`src/rtl/regfile_wb_arbiter_if.sv`:
```
// regfile_wb_arbiter_if: writeback bus between the ALU/load requesters, the
// arbiter and the register-file write port. The arbiter uses the slave
// modport; whoever drives the requests and observes the write port uses
// the master modport.
interface regfile_wb_arbiter_if;
    logic        alu_req;
    logic [4:0]  alu_rd;
    logic [31:0] alu_data;
    logic        alu_gnt;
    logic        mem_req;
    logic [4:0]  mem_rd;
    logic [31:0] mem_data;
    logic        mem_gnt;
    logic        hold;
    logic        W;
    logic [4:0]  RD;
    logic [31:0] Data_In;
    logic        pending;
    logic [15:0] wr_count;

    modport slave (
        input  alu_req, alu_rd, alu_data,
        input  mem_req, mem_rd, mem_data,
        input  hold,
        output alu_gnt, mem_gnt,
        output W, RD, Data_In, pending, wr_count
    );

    modport master (
        output alu_req, alu_rd, alu_data,
        output mem_req, mem_rd, mem_data,
        output hold,
        input  alu_gnt, mem_gnt,
        input  W, RD, Data_In, pending, wr_count
    );
endinterface

```
`src/rtl/regfile_wb_arbiter.sv`:
```
// regfile_wb_arbiter: round-robin arbitration of ALU and load writebacks into
// a single pending slot that drives the register-file write port.
// The slot drains and refills in the same cycle, so back-to-back requests
// give one write per cycle. hold freezes grants and the write port.
// Optional build macro: WB_RD0_FILTER_EN -- when defined, requests for x0
// are granted (and update round-robin priority) but never fill the slot,
// so they never produce a register-file write.
module regfile_wb_arbiter (
    input  logic                 clock,
    input  logic                 reset,
    regfile_wb_arbiter_if.slave  bus
);
    typedef enum logic {EMPTY = 1'b0, FULL = 1'b1} state_t;
    typedef enum logic {GNT_ALU = 1'b0, GNT_MEM = 1'b1} gnt_t;

    state_t      state_q;
    state_t      state_d;
    gnt_t        last_gnt_q;
    gnt_t        last_gnt_d;
    logic [4:0]  slot_rd_q;
    logic [31:0] slot_data_q;
    logic [15:0] wr_count_q;

    logic        w;
    logic        can_accept;
    logic        alu_gnt;
    logic        mem_gnt;
    logic        grant;
    logic        fill;
    logic [4:0]  gnt_rd;
    logic [31:0] gnt_data;

    // Arbitration, write enable and next-state decode.
    always_comb begin
        // NOTE: every variable written here gets a value before any branch, so no path leaves one unassigned and infers a latch.
        state_d    = state_q;
        last_gnt_d = last_gnt_q;

        w          = (state_q == FULL) && !bus.hold;
        // The slot takes a new entry if it is empty or is being written out now.
        can_accept = !bus.hold && ((state_q == EMPTY) || w);

        // On a tie the requester that did not win last time goes first.
        alu_gnt    = can_accept && bus.alu_req &&
                     (!bus.mem_req || (last_gnt_q == GNT_MEM));
        mem_gnt    = can_accept && bus.mem_req && !alu_gnt;
        grant      = alu_gnt || mem_gnt;

        gnt_rd     = alu_gnt ? bus.alu_rd   : bus.mem_rd;
        gnt_data   = alu_gnt ? bus.alu_data : bus.mem_data;

`ifdef WB_RD0_FILTER_EN
        // Writes to x0 are accepted from the requester but dropped here.
        fill       = grant && (gnt_rd != 5'd0);
`else
        fill       = grant;
`endif

        if (grant) begin
            last_gnt_d = alu_gnt ? GNT_ALU : GNT_MEM;
        end

        if (fill) begin
            state_d = FULL;
        end else if (w) begin
            state_d = EMPTY;
        end
    end

    // State and round-robin priority registers.
    always_ff @(posedge clock or negedge reset) begin
        if (!reset) begin
            // NOTE: sequential state is always updated with non-blocking assignments so every flop samples pre-edge values.
            state_q    <= EMPTY;
            last_gnt_q <= GNT_MEM;
        end else begin
            state_q    <= state_d;
            last_gnt_q <= last_gnt_d;
        end
    end

    // Slot contents: loaded from the winning requester, otherwise held.
    always_ff @(posedge clock or negedge reset) begin
        if (!reset) begin
            // NOTE: the slot data registers are reset because they drive RD/Data_In directly and must read zero during reset.
            slot_rd_q   <= '0;
            slot_data_q <= '0;
        end else if (fill) begin
            slot_rd_q   <= gnt_rd;
            slot_data_q <= gnt_data;
        end
    end

    // Committed-write counter; wraps naturally at 16 bits.
    always_ff @(posedge clock or negedge reset) begin
        if (!reset) begin
            wr_count_q <= '0;
        end else if (w) begin
            wr_count_q <= wr_count_q + 16'd1;
        end
    end

    // Grants are combinational from the requests, so they are masked during
    // reset; the internal grant path stays free of the reset net.
    assign bus.alu_gnt  = alu_gnt && reset;
    assign bus.mem_gnt  = mem_gnt && reset;
    assign bus.W        = w;
    assign bus.RD       = slot_rd_q;
    assign bus.Data_In  = slot_data_q;
    assign bus.pending  = (state_q == FULL);
    assign bus.wr_count = wr_count_q;
endmodule
```
`src/flat_wrapper.sv`:
```
// flat-port wrapper written by rule: the top's interface ports become plain ports
module regfile_wb_arbiter_flat 
  (clock, reset, bus_alu_req, bus_alu_rd, bus_alu_data, bus_mem_req, bus_mem_rd, bus_mem_data, bus_hold, bus_alu_gnt, bus_mem_gnt, bus_W, bus_RD, bus_Data_In, bus_pending, bus_wr_count);
  regfile_wb_arbiter_if bus_i ();
  input  logic clock;
  input  logic reset;
  input wire logic [$bits(bus_i.alu_req)-1:0] bus_alu_req;
  input wire logic [$bits(bus_i.alu_rd)-1:0] bus_alu_rd;
  input wire logic [$bits(bus_i.alu_data)-1:0] bus_alu_data;
  input wire logic [$bits(bus_i.mem_req)-1:0] bus_mem_req;
  input wire logic [$bits(bus_i.mem_rd)-1:0] bus_mem_rd;
  input wire logic [$bits(bus_i.mem_data)-1:0] bus_mem_data;
  input wire logic [$bits(bus_i.hold)-1:0] bus_hold;
  output wire logic [$bits(bus_i.alu_gnt)-1:0] bus_alu_gnt;
  output wire logic [$bits(bus_i.mem_gnt)-1:0] bus_mem_gnt;
  output wire logic [$bits(bus_i.W)-1:0] bus_W;
  output wire logic [$bits(bus_i.RD)-1:0] bus_RD;
  output wire logic [$bits(bus_i.Data_In)-1:0] bus_Data_In;
  output wire logic [$bits(bus_i.pending)-1:0] bus_pending;
  output wire logic [$bits(bus_i.wr_count)-1:0] bus_wr_count;
  assign bus_i.alu_req = bus_alu_req;
  assign bus_i.alu_rd = bus_alu_rd;
  assign bus_i.alu_data = bus_alu_data;
  assign bus_i.mem_req = bus_mem_req;
  assign bus_i.mem_rd = bus_mem_rd;
  assign bus_i.mem_data = bus_mem_data;
  assign bus_i.hold = bus_hold;
  assign bus_alu_gnt = bus_i.alu_gnt;
  assign bus_mem_gnt = bus_i.mem_gnt;
  assign bus_W = bus_i.W;
  assign bus_RD = bus_i.RD;
  assign bus_Data_In = bus_i.Data_In;
  assign bus_pending = bus_i.pending;
  assign bus_wr_count = bus_i.wr_count;
  regfile_wb_arbiter u_core (.clock(clock), .reset(reset), .bus(bus_i));
endmodule
```
`config.mk`:
```
export PLATFORM = asap7
export DESIGN_NAME = regfile_wb_arbiter_flat
export DESIGN_NICKNAME = d
export VERILOG_FILES = /design/src/rtl/regfile_wb_arbiter_if.sv /design/src/rtl/regfile_wb_arbiter.sv /design/src/flat_wrapper.sv
export SDC_FILE = /design/constraint.sdc
export NUM_CORES = 1
export LEC_CHECK = 0
export CAP_MARGIN = 15
export CORE_MARGIN = 0.5
export CORE_UTILIZATION = 50
export CORNER = WC
export CTS_BUF_LIST = BUFx4_ASAP7_75t_R
export DETAILED_ROUTE_END_ITERATION = 6
export DONT_BUFFER_PORTS = 1
export GPL_TIMING_DRIVEN = 0
export PLACE_DENSITY = 0.68
export SLEW_MARGIN = 5
export SYNTH_ARGS = -nofsm -noshare
export SYNTH_HDL_FRONTEND = slang
export SYNTH_SLANG_ARGS = --single-unit
```
`constraint.sdc`:
```
# times in ps, capacitances in fF
create_clock -name clock -period 820 [get_ports clock]
set_input_delay 41 -clock clock [delete_from_list [all_inputs] [get_ports clock]]
set_output_delay 41 -clock clock [all_outputs]
set_load 2 [all_outputs]
```
# After elaboration in Yosys (flattened, before gate mapping)
# Cells that the tools add are included.
totals:
  elab_cells: 27
  ff_bits: 55
op_classes:
  n_reduce_logical: 15
  muxes: 5
  addsub: 1
  bitwise: 1
ops:
  columns: ["operator", "n"]
  rows:
  - ["$mux W32", 1]
  - ["$add A16 B1 Y16 const B", 1]
  - ["$logic_and A1 B1 Y1", 8]
  - ["$mux W5", 1]
  - ["$logic_not A1 Y1", 3]
  - ["$logic_or A1 B1 Y1", 3]
  - ["$mux W1", 3]
  - ["$reduce_bool A2 Y1", 1]
  - ["$not A1 Y1", 1]

# Depth between registers and ports, before layout
# Gate-level depths: netlist of the first run.
depth:
  ltp_word: 10
  mapped_depth: 5
  depth_no_buf: 4

# Worst setup path before layout of the first run
# No wires, ideal clock.
synth_path:
  path_type: "register -> register"
  startpoint: "register u_core.state_q (netlist: u_core.bus.pending)"
  endpoint: "register u_core.wr_count_q[13] (netlist: u_core.bus.wr_count[13])"
  path_slack_ps: 424.0
  arrival_time_ps: 358.6
  period_less_slack_ps: 396.0
  required_time_ps: 782.6
  stages_incl_launch_ff: 5
  n_path_buf: 0
  cell_sequence: "DFFASRHQNx1 OR5x2 OR3x2 OR4x1 AOI21x1"
synth_between:
  elab_chain_len: 1
synth_lines:
  columns: ["item", "line_no", "text"]
  rows:
  - ["start, declared", "regfile_wb_arbiter.sv:16", "state_t state_q;"]
  - ["start signal, assigned", "regfile_wb_arbiter.sv:77", "state_q <= state_d;"]
  - ["$logic_and A1 B1 Y1", "regfile_wb_arbiter.sv:39", "w = (state_q == FULL) && !bus.hold;"]
  - ["end signal, assigned", "regfile_wb_arbiter.sv:99", "wr_count_q <= wr_count_q + 16'd1;"]
  - ["end, declared", "regfile_wb_arbiter.sv:22", "logic [15:0] wr_count_q;"]
# No other way between the ends.
# A chain may end at the register's enable or synchronous reset.

# Worst setup path in the final report of the first run
# Same ends and word-level chain as after synthesis.

==> results of run 1 <==
-- final timing paths --
check	depth (start not counted)	endpoint	slack, ps	from
setup reg to reg	4	u_core.bus.wr_count[13]	398	u_core.bus.pending
min in group asynchronous	5	u_core.last_gnt_q	24	reset
hold / removal	2	u_core.bus.wr_count[1]	4	bus_hold
setup / recovery	4	u_core.bus.wr_count[13]	398	u_core.bus.pending
max in group asynchronous	6	u_core.bus.Data_In[20]	688	reset
hold reg to reg	1	u_core.bus.wr_count[13]	94	u_core.bus.wr_count[13]
-- metrics by stage --
| step | hold WS (ps) | utilization | power [µW] | std cells | setup slack, ps |
|---|---|---|---|---|---|
| 2_1_floorplan | -1.84 | - | 117 | 259 | 424 |
| 3_3_place_gp | 5.39 | 0.569 | 121 | 321 | 403 |
| 3_5_place_dp | 3.99 | 0.569 | 122 | 321 | 402 |
| 4_1_cts | -5.40 | 0.687 | 161 | 430 | 400 |
| 5_1_grt | 3.91 | 0.706 | 168 | 448 | 391 |
| 6_report | 4.08 | 0.706 | 163 | 448 | 398 |
-- area by class of cell --
class,count,share of cell area
Buffer,12,0.0177
Clock buffer,5,0.0103
Clock inverter,3,0.00383
Inverter,58,0.0513
Multi-Input combinational cell,79,0.231
Sequential cell,55,0.421
Tap cell,62,0.0365
Tie cell,55,0.0486
Timing Repair Buffer,119,0.179
-- routing by layer --
layer,up-vias,track usage,part of all wire
M7,-,0,0
M6,0,0,0
M5,0,0.0482,0.074
M4,87,0.0408,0.14
M3,305,0.233,0.50
M2,1505,0.228,0.29
M1,1022,-,-
-- power breakdown --
part           internal [µW]  total, µW  switching [µW]
clock                   9.63       28.5            18.9
sequential              69.2       77.3            7.96
combinational           28.4       57.0            28.3
total                    107        163            55.2
-- state kept, by name, summed over array words and instances, names as in the netlist --
register	count
u_core.bus.pending	1
u_core.bus.Data_In	32
u_core.last_gnt_q	1
u_core.bus.RD	5
u_core.bus.wr_count	16
-- Yosys cell counts (all sizes together) --
| cell | count |
|---|---|
| NOR2 | 2 |
| OR3 | 7 |
| BUF | 12 |
| TIEHI | 1 |
| OAI21 | 4 |
| OA211 | 2 |
| OR2 | 3 |
| AO21 | 2 |
| AND2 | 5 |
| OR5 | 1 |
| AOI21 | 1 |
| OR4 | 3 |
| INV | 58 |
| DFFASRHQN | 55 |
| AO222 | 37 |
| XNOR2 | 12 |
-- logic make-up after synthesis --
group / Yosys count
other cells: 1
compound gates: 46
flops: 55
simple gates: 21
xor+xnor: 12
buf+inv: 70
==> results.ini, run 1 <==
[run_status]
status = finished clean

[floorplan]
core_area_um2 = 70.1
initial_core_util = 0.510
die-height_um = 9.45
rows = 31
io_pins = 136
die_area_um2 = 89.3
die_width_um = 9.45

[logic_synthesis]
yosysUniqueCellTypes = 19
synth_comb_area_leader = compound AO/OA/AOI/OAI gates
synth-simple-area-share = 0.0559
syn_avg_cell_area_um2 = 0.174
syn_area_um2 = 35.7
synth_top_area_frac = 0.584
synth_xor_area_frac = 0.0547
synth_area_leaders = DFFASRHQNx1 (58%), AO222x2 (18%), INVx1 (7.1%)
synth_fa_ha_area_frac = 0
synth-seq-cells = 55
synthCells = 205
yosys_warnings = 1
synth.largest_area_cell = DFFASRHQNx1
synth_compound_area_frac = 0.209
synth-seq-area-share = 0.584

[global_routing]
grt_pass1_wl_um = 1240
gr-usage-all-layers = 0.112
grt.overflow.total = 0
grt_max_degree = 55
grt_pass1_vias = 2712

[critical_path]
path_class = reg2reg
start_kind = register
critPathTopFamily = simple AND/OR/NAND/NOR gates
end_kind = register
path_max_fanout = 6
path_cells = OR5x2 -> OR3x2 -> OR4x1 -> AOI21x1
required_ps = 875
max_stage_delay_ps = 130
path_buf_inv = 0
cp.arrival_ps = 477
cpMaxStageDelayCell = DFFASRHQNx1

[timing]
setup_viol = 0
slew_violations = 0
fmax_mhz = 2370
tns_ps = 0
fin_skew_ps = 5.24
finalHoldViolations = 0
worstMarginPinSlew_ps = 113
min_period_ps = 422
period_share = 0.515
rsz0062_at_grt = no
slew_headroom = 0.646

[detailed_routing]
drc = 0
ant_nets = 0
wl_per_cell_um = 1.88
wl_m4_um = 117
viasPerCell = 6.52
drt_iter0_drc = 84
num_vias = 2919
dr.pass1.iters = 4
drt-m2-wl_um = 241
wl_um = 840
wl_m3_um = 417

[finish]
stdcell_area_um2 = 49.5
multi_input_area_um2 = 11.4
drive_above_1_share = 0.513
nNetsFinal = 464
seq_area_um2 = 20.8
mostFrequentLayoutCell = BUFx2
syn_to_final_growth_pct = 38.5
diodes = 0
layout_common_cells = BUFx2 (129), INVx1 (58), DFFASRHQNx1 (55), TIEHIx1 (55), AO222x2 (37)
fillers = 350

[clock_network]
clock-sinks = 55
postCtsSetupBuffers = 0
ctsHoldBuffers = 101
clockBufferDepth = 2
htree_levels = 2
clk_pin_slew_ps = 42
numCtsBuffers = 5
cts_tree = done
worstSkewPairLatency_ps = 84
cts_root_buf = BUFx4

[placed_design]
gp_congestion = 0.546
place_area_um2 = 39.9
dp_hpwl_um = 515
port_buffers = 0

[min_path]
hp-class = in2reg

[power]
power_leakage_uw = 0.417
powerDensity_mw_per_mm2 = 3290
max-vdd-ir-drop_mv = 0.905

[flow_run]
drv_cap = 0

(Power assumes the default switching activity.)
==> run 2: changes to the inputs <==
--- a/config.mk
+++ b/config.mk
@@ -5,6 +5,7 @@
 export SDC_FILE = /design/constraint.sdc
 export NUM_CORES = 1
 export LEC_CHECK = 0
+export ABC_AREA = 1
 export CAP_MARGIN = 15
 export CORE_MARGIN = 0.5
 export CORE_UTILIZATION = 50
@@ -13,7 +14,7 @@
 export DETAILED_ROUTE_END_ITERATION = 6
 export DONT_BUFFER_PORTS = 1
 export GPL_TIMING_DRIVEN = 0
-export PLACE_DENSITY = 0.68
+export PLACE_DENSITY = 0.7
 export SLEW_MARGIN = 5
 export SYNTH_ARGS = -nofsm -noshare
 export SYNTH_HDL_FRONTEND = slang
==> constraint.sdc (replaced) <==
# times in ps, capacitances in fF
create_clock -name clock -period 360 [get_ports clock]
set_input_delay 18 -clock clock [delete_from_list [all_inputs] [get_ports clock]]
set_output_delay 18 -clock clock [all_outputs]
set_load 2 [all_outputs]
==> run 2 against run 1 <==
The run now ends with hold timing unresolved; hold slack lost 23 ps; clock power grew 140%; clock skew increased by 0.98 ps; synthesized area grew 35%; sequential power grew 130%; largest cell class is now multi-input gates.
==> results.ini, run 2 <==
[placed_design]
gp_congestion = 0.556
port_buffers = 0
dp_hpwl_um = 671

[timing]
whs_ps = -19.3
fmax_mhz = 2800
fin_skew_ps = 6.21
setup_viol = 0
rsz0062_at_grt = yes
finalHoldViolations = 10
period_share = 0.993
slew_violations = 0
worstMarginPinSlew_ps = 114
min_period_ps = 357
slew_headroom = 0.642

[run_status]
status = finished with violations
violations = hold timing

[power]
clkPwrFrac = 0.158
max-vdd-ir-drop_mv = 2.38
switchingPower_uw = 166
combPwrFrac = 0.429
p_int_uw = 259
power_uw = 426
power_leakage_uw = 0.689
powerDensity_mw_per_mm2 = 6080
p_seq_frac = 0.413
p_sw_frac = 0.390

[finish]
largest_reg_flops = 32
final_core_util = 0.737
mostFrequentLayoutCell = BUFx2
fillers = 439
nNetsFinal = 703
syn_to_final_growth_pct = 44.9
drive_above_1_share = 0.448
seq_area_um2 = 20.8
diodes = 0
layout_common_cells = BUFx2 (222), INVx1 (58), DFFASRHQNx1 (55), TIEHIx1 (55), NOR2x1 (51)
multi_input_area_um2 = 22.7

[critical_path]
path_cells = NAND2x1 -> AND2x4 -> BUFx6f -> BUFx6f -> AOI21x1 -> BUFx2 -> OAI21x1
required_ps = 417
cpMostUsedCell = BUFx6f
start_kind = register
path_class = reg2reg
cp.depth = 7
cpMaxStageDelayCell = DFFASRHQNx1
end_kind = register
critPathTopFamily = buffers and inverters
path_max_fanout = 10
ff2ff_setup_slack_ps = 3
cp.arrival_ps = 415
reg2reg_depth = 7
max_stage_delay_ps = 104
rr_startpoint = u_core.last_gnt_q
crit_path_end = u_core.bus.Data_In[19]
path_buf_inv = 3
timing.rr.end = u_core.bus.Data_In[19]
cp-startpoint = u_core.last_gnt_q

[clock_network]
numCtsBuffers = 5
cts_tree = done
worstSkewPairLatency_ps = 85
clock-sinks = 55
cts_root_buf = BUFx4
clk_pin_slew_ps = 45
htree_levels = 2
clockBufferDepth = 2

[flow_run]
drv_cap = 0

[global_routing]
grt_pass1_vias = 3541
grt_pass1_wl_um = 1580
gr-usage-all-layers = 0.102
grt_max_degree = 56
grt.overflow.total = 0

[logic_synthesis]
syn_area_um2 = 48.3
yosysMostFrequentCell = INVx1
synth_common_cells = INVx1 (58), DFFASRHQNx1 (55), NOR2x1 (51)
yosys_warnings = 1
async_reset_ff_frac = 1.00
synth-seq-cells = 55
synthCells = 342
synth_area_leaders = DFFASRHQNx1 (43%), AOI21x1 (9.9%), NOR2x1 (9.2%)
syn_avg_cell_area_um2 = 0.141
synth_top_area_frac = 0.431
ys.flop_type = DFFASRHQNx1
synth.largest_area_cell = DFFASRHQNx1
synth-seq-area-share = 0.431
yosysUniqueCellTypes = 24

[detailed_routing]
ant_nets = 0
wl_per_cell_um = 1.62
drt_iter0_drc = 40
wl_um = 1130
num_vias = 4044
drc = 0
viasPerCell = 5.80
dr.pass1.iters = 3

[floorplan]
io_pins = 136
core_area_um2 = 95.0
die_area_um2 = 117
rows = 36
initial_core_util = 0.509
die_width_um = 10.8
die-height_um = 10.8

[min_path]
hp-class = in2reg

## run 2: changes by cell type after synthesis, moves of 3 or more
| cell | change |
|---|---|
| NOR2x1 | +49 |
| AOI21x1 | +40 |
| NAND3x1 | +4 |
| BUFx3 | +4 |
| NAND2x2 | +10 |
| NAND2x1 | +36 |
| AO222x2 | -37 |
| OR3x1 | -5 |
| XNOR2x2 | -10 |
| XOR2x2 | +10 |
| BUFx6f | +7 |
| BUFx2 | -9 |
| OAI21x1 | +34 |
| OR4x1 | -3 |
## run 2: tightest hold or removal path, cell delays in order
cell and delay [ps]:
BUFx2 24, NOR2x1 14, BUFx2 26, OAI21x1 12
## run 2: routing by layer
metal	track usage	routed length, µm	up-vias
M7	0	0	-
M6	0	0	0
M5	0.0323	49	0
M4	0.0405	115	73
M3	0.201	585	282
M2	0.228	379	2140
M1	-	-	1549
## run 2: per-stage QoR
step | instance area (µm²) | cells | hold WS, ps | setup slack (ps) | TNS [ps]
final | 70.1 | 697 | -19.3 | 2.62 | 0
after global routing | 70.1 | 697 | -21.0 | -7.70 | -33.6
after CTS | 61.3 | 579 | -68.5 | 1.34 | 0
after detailed placement | 52.8 | 468 | -15.9 | 12.5 | 0
after global placement | 52.8 | 468 | -17.0 | 14.6 | 0
after floorplan | 50.7 | 396 | -24.8 | 30.9 | 0
## run 2: cell families (layout without fill, tap and decap cells)
group	count (synthesis)	after routing	synth area share
flops	55	55	0.431
simple gates	118	118	0.240
buf+inv	76	305	0.0986
xor+xnor	10	10	0.0332
other cells	1	55	0.000905
compound gates	82	82	0.196
## run 2: power by group through the flow
stage	registers (µW)	clock network (µW)	logic [µW]
finish	176	67.5	183
global route	178	72.2	192
CTS	176	68.8	163
detailed placement	180	0	141
global placement	179	0	140
floorplan	177	0	129
## run 2: final cells by class
| type | instances | share of cell area |
|---|---|---|
| inverters | 60 | 0.0379 |
| plain buffers | 15 | 0.0314 |
| clock inverters | 2 | 0.00166 |
| well taps | 72 | 0.0300 |
| multi-input cells | 210 | 0.324 |
| flip-flops and latches | 55 | 0.298 |
| tie cells | 55 | 0.0343 |
| repair buffers | 222 | 0.235 |
| clock buffers | 6 | 0.00874 |
## run 2: worst min path at each step
| stage | from | depth (start not counted) | to |
|---|---|---|---|
| 6_report | bus_alu_data[11] | 4 | u_core.bus.Data_In[11] |
| 5_1_grt | bus_alu_data[11] | 4 | u_core.bus.Data_In[11] |
| 4_1_cts | bus_mem_data[29] | 2 | u_core.bus.Data_In[29] |
| 3_5_place_dp | reset | 0 | u_core.last_gnt_q |
| 3_3_place_gp | reset | 0 | u_core.last_gnt_q |
| 2_1_floorplan | reset | 0 | u_core.last_gnt_q |
## run 2: repair_timing
| item | in CTS | in global routing |
|---|---|---|
| setup buffers | 2 | 1 |
| pin swaps | 1 | 0 |
| hold endpoints to repair | 96 | 37 |
| gates cloned | 0 | 0 |
| hold buffers | 102 | 117 |
| endpoints found under the setup margin | 1 | 13 |
==> run 3: changes to the inputs <==
--- a/config.mk
+++ b/config.mk
@@ -14,6 +14,7 @@
 export DETAILED_ROUTE_END_ITERATION = 6
 export DONT_BUFFER_PORTS = 1
 export GPL_TIMING_DRIVEN = 0
+export HOLD_SLACK_MARGIN = 3.0
 export PLACE_DENSITY = 0.7
 export SLEW_MARGIN = 5
 export SYNTH_ARGS = -nofsm -noshare
==> run 3 against run 2 <==
The flow still finishes with violations (hold timing); critical path depth is 2 lower; clock skew is 0.36 ps higher; non-clock buffer count is 1 lower; highest routed layer unchanged; power is 0.60% higher; critical path type is now reg2out; final area is 0.42% higher.
==> results.ini, run 3 (synthesized netlist as in run 2, its figures left out) <==
[run_status]
status = finished with violations
violations = hold timing

[global_routing]
grt_pass1_wl_um = 1580
grt_pass1_vias = 3537
grt_max_degree = 56
grt.overflow.total = 0
gr-usage-all-layers = 0.101

[placed_design]
dp_cells = 468
gp_congestion = 0.556
port_buffers = 0
dp_hpwl_um = 671

[critical_path]
max_stage_delay_ps = 98
path_cells = NAND2x1 -> AND2x4 -> INVx3 -> BUFx12f -> AND3x2
critPathTopFamily = simple AND/OR/NAND/NOR gates
cp.arrival_ps = 337
path_buf_inv = 2
required_ps = 342
path_max_fanout = 3
cpMaxStageDelayCell = DFFASRHQNx1
end_kind = primary output
path_class = reg2out
start_kind = register

[floorplan]
die-height_um = 10.8
rows = 36
io_pins = 136
core_area_um2 = 95.0
die_width_um = 10.8
initial_core_util = 0.509
die_area_um2 = 117

[power]
power_uw = 429
max-vdd-ir-drop_mv = 2.41
power_leakage_uw = 0.703
powerDensity_mw_per_mm2 = 6090

[clock_network]
cts_root_buf = BUFx4
clockBufferDepth = 2
clock-sinks = 55
clk_pin_slew_ps = 45
numCtsBuffers = 5
htree_levels = 2
worstSkewPairLatency_ps = 85
cts_tree = done

[finish]
syn_to_final_growth_pct = 45.5
diodes = 0
largest_reg_flops = 32
mostFrequentLayoutCell = BUFx2
nNetsFinal = 702
layout_common_cells = BUFx2 (221), INVx1 (58), DFFASRHQNx1 (55), TIEHIx1 (55), NOR2x1 (51)
drive_above_1_share = 0.447
fin_cells = 696

[timing]
setup_viol = 0
rsz0062_at_grt = yes
min_period_ps = 355
fmax_mhz = 2820
fin_skew_ps = 6.58
worstMarginPinSlew_ps = 113
period_share = 0.987
finalHoldViolations = 12
slew_violations = 0
tns_ps = 0
slew_headroom = 0.646
whs_ps = -18.8

[detailed_routing]
ant_nets = 0
wl_um = 1140
viasPerCell = 5.78
drt_iter0_drc = 49
num_vias = 4021
wl_per_cell_um = 1.64
dr.pass1.iters = 5
drc = 0

[min_path]
hp-class = in2reg

[flow_run]
drv_cap = 0

run 3: cell type report:
class                      count  area (µm²)
sequential                    55        20.8
multi-input combinational    210        22.7
tie                           55        2.41
fill                         447        24.7
buffer                        15        2.55
timing repair buffer         221        16.4
tap                           72        2.10
clock buffer                   6       0.612
clock inverter                 2       0.117
inverter                      60        2.67
run 3: report_power, final:
group          total, µW  internal, µW  leakage (µW)  switching, µW
combinational        185          77.8         0.557            107
clock               67.8          24.8        0.0113           43.0
sequential           176           158         0.134           17.3
run 3: worst min-delay path: cells and delay by family:
kind | cells | cell delay, ps
compound gates | 2 | 27
buf+inv | 2 | 51
run 3: layer usage:
layer,wire length (µm),part of all wire,global-route usage
M2,371,0.33,0.227
M3,592,0.52,0.199
M4,120,0.11,0.0412
M5,56,0.049,0.0323
M6,0,0,0
M7,0,0,0
run 3: final timing paths:
path / startpoint / end / slack, ps / cells after the start
min: bus_mem_data[13] / u_core.bus.Data_In[13] / -19 / 4
min reg2reg: u_core.bus.wr_count[3] / u_core.bus.wr_count[3] / 105 / 1
max in group asynchronous: reset / u_core.last_gnt_q / 275 / 4
min in group asynchronous: reset / u_core.bus.Data_In[12] / 13 / 4
max reg2reg: u_core.last_gnt_q / u_core.bus.Data_In[17] / 6 / 7
max: u_core.last_gnt_q / bus_mem_gnt / 5 / 5
run 3: per-stage QoR:
| step | setup slack, ps | util | area, µm² |
|---|---|---|---|
| after detailed placement | 12.5 | 0.556 | 52.8 |
| after floorplan | 30.9 | - | 50.7 |
| final | 4.77 | 0.740 | 70.3 |
| after global routing | -5.03 | 0.740 | 70.3 |
| after global placement | 14.6 | 0.556 | 52.8 |
| after CTS | 1.34 | 0.645 | 61.3 |
run 3: timing repair:
action                     in CTS  in global routing
hold buffers                  101                117
pin swaps                       1                  0
setup endpoints to repair       1                 12
setup buffers                   2                  1
hold endpoints to repair       97                 37
